[src/rtl/seg7_pkg.sv]
// Shared constants, scan FSM state encoding and width helper for the seg7 scan controller.
package seg7_pkg;

  localparam logic [6:0] SEG_DASH = 7'b1000000;
  localparam logic [6:0] SEG_OFF  = 7'b0000000;

  typedef logic [0:0] scan_state_t;
  localparam scan_state_t ST_BLANK = 1'b0;
  localparam scan_state_t ST_DRIVE = 1'b1;

  // Minimum width of 1 so a single-value counter still gets a real bit.
  function automatic int clog2(input int value);
    int w;
    w = 1;
    while ((1 << w) < value) w++;
    return w;
  endfunction

endpackage

[src/rtl/seg7_scan_ctrl_dec.sv]
// BCD to seven-segment decoder, segments {g,f,e,d,c,b,a} active-high; codes above 9 give SEG_OFF.
module seg7_scan_ctrl_dec (
  input  logic [3:0] i_code,
  output logic [6:0] o_seg
);
  import seg7_pkg::*;

  always_comb begin
    o_seg = SEG_OFF;
    case (i_code)
      4'd0: o_seg = 7'b0111111;
      4'd1: o_seg = 7'b0000110;
      4'd2: o_seg = 7'b1011011;
      4'd3: o_seg = 7'b1001111;
      4'd4: o_seg = 7'b1100110;
      4'd5: o_seg = 7'b1101101;
      4'd6: o_seg = 7'b1111101;
      4'd7: o_seg = 7'b0000111;
      4'd8: o_seg = 7'b1111111;
      4'd9: o_seg = 7'b1101111;
      default: o_seg = SEG_OFF;
    endcase
  end

endmodule

[src/rtl/seg7_scan_ctrl.sv]
// Multiplexed seven-segment scan controller: snapshot register, slot timer, BLANK/DRIVE FSM.
// Optional leading-zero blanking is compiled in with SEG7_SCAN_LZB_EN.
module seg7_scan_ctrl #(
  parameter int NUM_DIGITS   = 4,
  parameter int SLOT_CYCLES  = 50000,
  parameter int BLANK_CYCLES = 500,
  parameter bit DIG_ACT_LOW  = 1'b1
) (
  input  logic                    i_clk,
  input  logic                    i_reset,
  input  logic [4*NUM_DIGITS-1:0] i_bcd_in,
  input  logic                    i_load,
  input  logic                    i_blank_all,
  output logic [6:0]              o_seg,
  output logic [NUM_DIGITS-1:0]   o_dig_en,
  output logic                    o_slot_tick,
  output logic [0:0]              o_dbg_state
);
  import seg7_pkg::*;

  localparam int IDX_W = clog2(NUM_DIGITS);
  localparam int CNT_W = clog2(SLOT_CYCLES);
  localparam logic [CNT_W-1:0] CNT_LAST = CNT_W'(SLOT_CYCLES - 1);
  localparam logic [CNT_W-1:0] CNT_PRE  = CNT_W'(SLOT_CYCLES - 2);
  localparam logic [CNT_W-1:0] CNT_BLK  = CNT_W'(BLANK_CYCLES - 1);
  localparam logic [IDX_W-1:0] IDX_LAST = IDX_W'(NUM_DIGITS - 1);
  localparam logic [NUM_DIGITS-1:0] DIG_OFF = {NUM_DIGITS{DIG_ACT_LOW}};

  logic [4*NUM_DIGITS-1:0] r_snap;
  logic [IDX_W-1:0]        r_idx;
  logic [CNT_W-1:0]        r_cnt;
  scan_state_t             r_state;
  logic [6:0]              r_seg;
  logic [NUM_DIGITS-1:0]   r_dig;
  logic                    r_tick;
  logic                    r_hide;

  logic [3:0]            w_code;
  logic [6:0]            w_dec;
  logic [6:0]            w_seg_nxt;
  logic [NUM_DIGITS-1:0] w_onehot;
  logic                  w_hide;
  logic                  w_zero_run;

  always_comb begin
    w_code   = 4'd0;
    w_onehot = '0;
    for (int i = 0; i < NUM_DIGITS; i++) begin
      if (r_idx == IDX_W'(i)) begin
        w_code      = r_snap[4*i +: 4];
        w_onehot[i] = 1'b1;
      end
    end
  end

  // A digit is hidden when it and every digit above it are zero; digit 0 is never hidden.
  always_comb begin
    w_hide     = 1'b0;
    w_zero_run = 1'b1;
`ifdef SEG7_SCAN_LZB_EN
    for (int i = NUM_DIGITS - 1; i >= 1; i--) begin
      w_zero_run = w_zero_run & (r_snap[4*i +: 4] == 4'd0);
      if (r_idx == IDX_W'(i)) w_hide = w_zero_run;
    end
`else
    w_hide     = 1'b0;
    w_zero_run = 1'b0;
`endif
  end

  seg7_scan_ctrl_dec u_dec (
    .i_code (w_code),
    .o_seg  (w_dec)
  );

  always_comb begin
    w_seg_nxt = w_dec;
    if (w_hide)            w_seg_nxt = SEG_OFF;
    else if (w_code > 4'd9) w_seg_nxt = SEG_DASH;
  end

  always_ff @(posedge i_clk) begin
    if (i_reset) begin
      r_snap  <= '0;
      r_idx   <= '0;
      r_cnt   <= '0;
      r_state <= ST_BLANK;
      r_seg   <= SEG_OFF;
      r_dig   <= DIG_OFF;
      r_tick  <= 1'b0;
      r_hide  <= 1'b0;
    end else begin
      if (i_load) r_snap <= i_bcd_in;
      r_cnt  <= (r_cnt == CNT_LAST) ? '0 : r_cnt + 1'b1;
      r_tick <= (r_cnt == CNT_PRE);
      r_dig  <= DIG_OFF;
      // seg and the hide decision are latched once per slot, at BLANK->DRIVE only.
      case (r_state)
        ST_BLANK: begin
          if (r_cnt == CNT_BLK) begin
            r_state <= ST_DRIVE;
            r_seg   <= w_seg_nxt;
            r_hide  <= w_hide;
            if (!i_blank_all && !w_hide) r_dig <= w_onehot ^ DIG_OFF;
          end
        end
        ST_DRIVE: begin
          if (r_cnt == CNT_LAST) begin
            r_state <= ST_BLANK;
            r_seg   <= SEG_OFF;
            r_idx   <= (r_idx == IDX_LAST) ? '0 : r_idx + 1'b1;
          end else if (!i_blank_all && !r_hide) begin
            r_dig <= w_onehot ^ DIG_OFF;
          end
        end
        default: r_state <= ST_BLANK;
      endcase
    end
  end

  assign o_seg       = r_seg;
  assign o_dig_en    = r_dig;
  assign o_slot_tick = r_tick;
  assign o_dbg_state = r_state;

endmodule

[config.mk]
export PLATFORM = ihp-sg13g2
export DESIGN_NAME = seg7_scan_ctrl
export DESIGN_NICKNAME = d
export VERILOG_FILES = /design/src/rtl/seg7_pkg.sv /design/src/rtl/seg7_scan_ctrl_dec.sv /design/src/rtl/seg7_scan_ctrl.sv
export SDC_FILE = /design/constraint.sdc
export NUM_CORES = 1
export LEC_CHECK = 0
export ABC_AREA = 1
export BUFFER_PORTS_ARGS = -buffer_cell sg13g2_buf_1
export CORE_ASPECT_RATIO = 0.8
export CORE_MARGIN = 20
export CORE_UTILIZATION = 26
export DETAILED_ROUTE_END_ITERATION = 6
export HOLD_SLACK_MARGIN = 0.03
export SLEW_MARGIN = 20
export SYNTH_ARGS = -nofsm -noshare
export SYNTH_HDL_FRONTEND = slang
export SYNTH_SLANG_ARGS = --single-unit
[constraint.sdc]
create_clock -name i_clk -period 1.4 [get_ports i_clk]
set_input_delay 0.07 -clock i_clk [delete_from_list [all_inputs] [get_ports i_clk]]
set_output_delay 0.07 -clock i_clk [all_outputs]
set_load 0.005 [all_outputs]
==> reports/metrics.yaml, run 1 <==
syn_inst: 284
post-route-period-util: 0.895
cts_setup_buffers: 0
dpl.cell_count: 367
drv_fanout: 0
start_util: 0.272
grtUsageTotal: 0.0370
yosys_warnings: 1
clk_pin_slew_worst_paths_ns: 0.03
comb_power_share: 0.042
power_leakage_nw: 671
clock-sinks: 47
worstSetupPathType: "register to register"
hold-path-cell-count: 3
placed_cell_area_sq_um: 4840
reg2reg_to: "r_cnt[3]"
row_count: 29
grt_pass1_wl_mm: 11.9
worst_pin_slew_ns: 0.242
finalSetupTns_ns: 0
synth_area_sq_um: 4250
vias_per_cell: 5.24
cts_tree: "done"
p_clk_frac: 0.287
grt_start_max_net_pins: 9
final_cell_area_sq_um: 5060
synth-seq-cells: 47
cap_violations: 0
grt_pass1_vias: 2063
grt_overflow: 0
hold_class: "input port to register"
ff2ff_path_depth: 8
wl_mm: 7.31
switching_share: 0.148
clk_latency_ns: 0.17
antenna_found_initial: 0
hpwl_mm: 5.93
rsz0062_at_grt: "no"
p_seq_frac: 0.671
h-tree-depth: 3
io_buffers: 32
core_area_sq_um: 15600
yosysUniqueCellTypes: 23
intPower_mw: 2.35
ff2ff_setup_slack_ns: 0.15
die_w_um: 183
clock_path_buffers: 2
yosysTopAreaCell: "dfrbpq_1"
setup_viol: 0
crit_required_ns: 1.45
fp.dieH_um: 154
drtPass1Iterations: 4
finalNetCount: 398
whs_ns: 0.0584
vias: 1977
tap_cells: 0
powerDensity_nw_per_um2: 545
synth_area_leaders: "dfrbpq_1, nand2_1, a21oi_1, o21ai_1, inv_1"
syn2layout_area_growth_pct: 19.2
setup.worst_path.start: "r_cnt[11]"
report.final.slew_viol_count: 0
drt_iter0_drc: 99
endpoint_kind: "register"
regToRegStartpoint: "r_cnt[11]"
diodes: 0
synth_top_cell_area_share: 0.542
io_pins: 33
crit_arrival_ns: 1.30
fin_skew_ns: 0.00239
crit_path_start_kind: "register"
total_power_mw: 2.76
irDropWorstVdd_mv: 5.84
wl_per_cell_um: 19.4
hold_violations: 0
gp_congestion: 0.480
fin_crit_ns: 1.25
cp-endpoint: "r_cnt[3]"
drive_above_1_share: 0.0557
ys_seq_area_frac: 0.542
fmaxAchievable_ghz: 0.798
cts_buffers: 9
status: "completed"
die_area_sq_um: 28200
cts-root-buf: "buf_8"
switchingPower_uw: 408
path_max_fanout: 5
max-slew-margin-rel: 0.903
drc: 0
ant_nets: 0
layout.cells.non_filler: 377
syn_area_per_cell_sq_um: 15.0
-- per-layer routing --
metal / global-route usage / wire length [um] / vias up
Metal1: - / - / 1108
Metal2: 0.0843 / 3720 / 845
Metal3: 0.0656 / 3500 / 24
Metal4: 0 / 88 / 0
Metal5: 0 / 0 / -
-- synthesized netlist by cell type --
cell      number
dfrbpq_1      47
nor2b_2        1
nor3_2         1
buf_1          8
nor2_2         1
nor2b_1        1
inv_2          1
nor4_1         6
o21ai_1       27
nand2_1       38
nand3b_1       2
buf_8          1
a21oi_1       28
nand2_2        2
nand4_1        5
inv_1         41
tiehi          1
nand3_1       20
nor3_1        13
nor4_2         2
and2_1         6
nor2_1        28
nand2b_1       4
-- worst min path at each step --
stage                start  slack [ns]        end
2_1_floorplan  i_bcd_in[0]        0.17  r_snap[0]
3_3_place_gp   i_bcd_in[0]        0.23  r_snap[0]
3_5_place_dp   i_bcd_in[0]        0.24  r_snap[0]
4_1_cts        i_bcd_in[0]        0.05  r_snap[0]
5_1_grt        i_bcd_in[0]        0.05  r_snap[0]
6_report       i_bcd_in[0]        0.06  r_snap[0]
-- power groups by stage --
stage | Combinational (mW) | Clock [mW] | Sequential (mW)
floorplan | 0.0830 | 0 | 1.86
global placement | 0.110 | 0 | 1.87
detailed placement | 0.112 | 0 | 1.87
CTS | 0.113 | 0.824 | 1.85
global route | 0.136 | 0.863 | 1.85
finish | 0.116 | 0.792 | 1.85
-- stage by stage --
step                utilization  worst slack, ns
floorplan                     -            0.294
detailed placement        0.310            0.107
CTS                       0.324           0.0741
global placement          0.310            0.112
global route              0.324           0.0152
finish                    0.324            0.147
-- timing repair --
action / in CTS / in global routing
hold buffers: 0 / 0
gates resized for setup: 0 / 2
endpoints found under the setup margin: 0 / 5
-- registers in the layout, summed over array words and instances, names as in the netlist --
| signal | count |
|---|---|
| o_dbg_state | 1 |
| o_slot_tick | 1 |
| o_dig_en | 4 |
| r_idx | 2 |
| o_seg | 7 |
| r_snap | 16 |
| r_cnt | 16 |
-- cell type report --
type                       count  area, sq um
clock inverter                 1         5.44
inverter                      42          230
clock buffer                   9          212
fill                        1064        10600
sequential                    47         2300
multi-input combinational    185         1630
tie                           47          341
timing repair buffer          46          337
-- worst max-delay path: stages, from the launching register on --
cell and delay [ns]:
dfrbpq_1 0.17, inv_1 0.08, nand4_1 0.20, nor4_2 0.18, and2_1 0.17, nor2_1 0.08
inv_2 0.07, buf_1 0.13, nor3_1 0.06
-- cell families after synthesis --
kind of cell    Yosys count  share of synthesized area
simple gates            130                      0.266
other cells               1                    0.00171
compound gates           55                      0.117
buf+inv                  51                     0.0734
flops                    47                      0.542
-- layout by cell type (no fill, tap or decap), drive strengths merged --
| cell | n |
|---|---|
| inv | 43 |
| tiehi | 47 |
| and2 | 6 |
| nand2 | 40 |
| nor3 | 14 |
| buf | 55 |
| nand3b | 2 |
| o21ai | 27 |
| nor2 | 29 |
| nand2b | 4 |
| nor4 | 8 |
| nor2b | 2 |
| nand4 | 5 |
| nand3 | 20 |
| dfrbpq | 47 |
| a21oi | 28 |
(Power assumes the default switching activity.)
==> run 2: changes to the inputs <==
- clock period: 1.4 -> 1.3 ns (I/O delays scaled with it)
==> run 2 against run 1 <==
Net effect:
- utilization grew 0.98 points
- die area is the same
- clock skew is essentially flat
- setup slack lost 0.044 ns
- cell area grew 3.0%
- final cell count grew 2.9%
- critical endpoint is now o_seg[4]
- highest routed layer unchanged
==> reports/metrics.yaml, run 2 (synthesis results as in run 1) <==
status: "completed"  # unchanged
grt_overflow: 0  # unchanged
antenna_found_initial: 0  # unchanged
slowest_stage: "dfrbpq_1"  # was nand4_1
powerDensity_nw_per_um2: 572  # was 545 nW/um^2
max_stage_delay_ns: 0.19  # was 0.20 ns
cp.buffers_inverters: 3  # unchanged
whs_ns: 0.0511  # was 0.0584 ns
grtUsageTotal: 0.0379  # was 0.0370
clk_pin_slew_worst_paths_ns: 0.03  # about the same
cts-root-buf: "buf_8"  # unchanged
fp.dieH_um: 154  # unchanged
grt_start_max_net_pins: 9  # unchanged
drtPass1Iterations: 4  # unchanged
setup_viol: 0  # unchanged
cap_violations: 0  # unchanged
hold_violations: 0  # unchanged
dpl.cell_count: 373  # was 367
drive_above_1_share: 0.106  # was 0.0557
ant_nets: 0  # unchanged
hold_path_startpoint: "i_bcd_in[0]"  # unchanged
clock-sinks: 47  # unchanged
fin_skew_ns: 0.00267  # was 0.00239 ns
syn2layout_area_growth_pct: 22.8  # was 19.2%
fmaxAchievable_ghz: 0.836  # was 0.798 GHz
vias_per_cell: 5.22  # was 5.24
crit_required_ns: 1.34  # was 1.45 ns
die_area_sq_um: 28200  # unchanged
endpoint_kind: "register"  # unchanged
ff2ff_path_depth: 8  # unchanged
h-tree-depth: 3  # unchanged
grt_pass1_vias: 2109  # was 2063
gp_congestion: 0.484  # was 0.480
io_pins: 33  # unchanged
hold_class: "input port to register"  # unchanged
post-route-period-util: 0.921  # was 0.895
tap_cells: 0  # unchanged
irDropWorstVdd_mv: 7.37  # was 5.84 mV
cts_tree: "done"  # unchanged
dr_wl_metal3_mm: 3.55  # was 3.50 mm
drt_iter0_drc: 115  # was 99
report.final.slew_viol_count: 0  # unchanged
drv_fanout: 0  # unchanged
io_buffers: 32  # unchanged
max-slew-margin-rel: 0.907  # was 0.903
wl_per_cell_um: 19.6  # was 19.4 um
grt_pass1_wl_mm: 12.1  # was 11.9 mm
diodes: 0  # unchanged
crit_arrival_ns: 1.24  # was 1.30 ns
clk_latency_ns: 0.17  # about the same
finalNetCount: 409  # was 398
worstSetupPathType: "register to register"  # unchanged
wl_metal2_mm: 4.00  # was 3.72 mm
crit_path_start_kind: "register"  # unchanged
hold-path-cell-count: 3  # unchanged
final_cell_mix: "buf_1, tiehi, dfrbpq_1"  # was dfrbpq_1, tiehi, buf_1
min_to: "r_snap[0]"  # unchanged
drc: 0  # unchanged
power_leakage_nw: 660  # was 671 nW
path_cells: "inv_1, nand4_1, buf_1, nor4_2, buf_2, and2_2, nand2b_1, a21oi_1"  # was inv_1, nand4_1, nor4_2, and2_1, nor2_1, inv_2, buf_1, nor3_1
cp_top_family: "simple AND/OR/NAND/NOR gates"  # unchanged
wl_mm: 7.62  # was 7.31 mm
core_area_sq_um: 15600  # unchanged
worst_pin_slew_ns: 0.233  # was 0.242 ns
ff2ff_setup_slack_ns: 0.10  # was 0.15 ns
vias: 2027  # was 1977
wl_metal4_um: 69  # was 88 um
final_common_cell: "buf_1"
cts_buffers: 9  # unchanged
hpwl_mm: 6.11  # was 5.93 mm
layout.cells.non_filler: 388  # was 377
path_max_fanout: 5  # unchanged
row_count: 29  # unchanged
start_util: 0.272  # unchanged
fillers: 1068  # was 1064
clock_path_buffers: 2  # unchanged
die_w_um: 183  # unchanged
final_util: 0.334  # was 0.324
fin_crit_ns: 1.20  # was 1.25 ns
regToRegStartpoint: "r_cnt[13]"  # was r_cnt[11]
reg2reg_to: "o_seg[4]"  # was r_cnt[3]
-- run 2: where the power goes --
| group | internal (mW) | switching (mW) |
|---|---|---|
| Clock | 0.511 | 0.350 |
| Combinational | 0.0422 | 0.0854 |
| Sequential | 1.98 | 0.0133 |
| Total | 2.54 | 0.449 |
-- run 2: layout make-up --
| type | instances | area, sq um | share of cell area |
|---|---|---|---|
| Sequential cell | 47 | 2310 | 0.442 |
| Inverter | 42 | 232 | 0.0445 |
| Tie cell | 47 | 341 | 0.0654 |
| Timing Repair Buffer | 57 | 434 | 0.0831 |
| Clock buffer | 9 | 212 | 0.0407 |
| Clock inverter | 1 | 5.44 | 0.00104 |
| Multi-Input combinational cell | 185 | 1680 | 0.323 |
-- run 2: timing repair --
| item | in CTS | in global routing |
|---|---|---|
| gates resized for setup | 1 | 18 |
| setup buffers | 0 | 5 |
| setup endpoints to repair | 1 | 24 |
| hold buffers | 0 | 0 |
| pin swaps | 0 | 11 |
-- run 2: how the worst max path moves through the flow --
stage | start | depth (start not counted) | slack [ns] | endpoint
after floorplan | r_cnt[0] | 7 | 0.19 | r_cnt[15]
after global placement | r_cnt[6] | 8 | 0.05 | o_seg[3]
after detailed placement | r_cnt[6] | 8 | 0.02 | o_seg[4]
after CTS | r_idx[1] | 9 | 0.02 | o_seg[4]
after global routing | r_cnt[0] | 7 | -0.01 | o_dig_en[1]
final | r_cnt[13] | 8 | 0.10 | o_seg[4]
-- run 2: layer usage --
| layer | vias to the layer above | track usage | share of wire |
|---|---|---|---|
| Metal1 | 1132 | - | - |
| Metal2 | 873 | 0.0882 | 0.53 |
| Metal3 | 22 | 0.0657 | 0.47 |
| Metal5 | - | 0 | 0 |
| Metal4 | 0 | 0 | 0.0091 |
-- run 2: worst reg2reg max path: cells and delay by family, from the launching register on --
family	cells	stage delay (ns)
compound gates	1	0.08
flops	1	0.19
buf+inv	3	0.29
simple gates	4	0.50
-- run 2: per-stage QoR --
step	setup WS (ns)	total power, mW	TNS (ns)	cell area (sq um)
after detailed placement	0.0202	2.13	0	4890
after global placement	0.0522	2.13	0	4890
after global routing	-0.0124	3.07	-0.0140	5220
final	0.103	2.99	0	5220
after CTS	0.0166	3.01	0	5120
after floorplan	0.194	2.10	0	4580
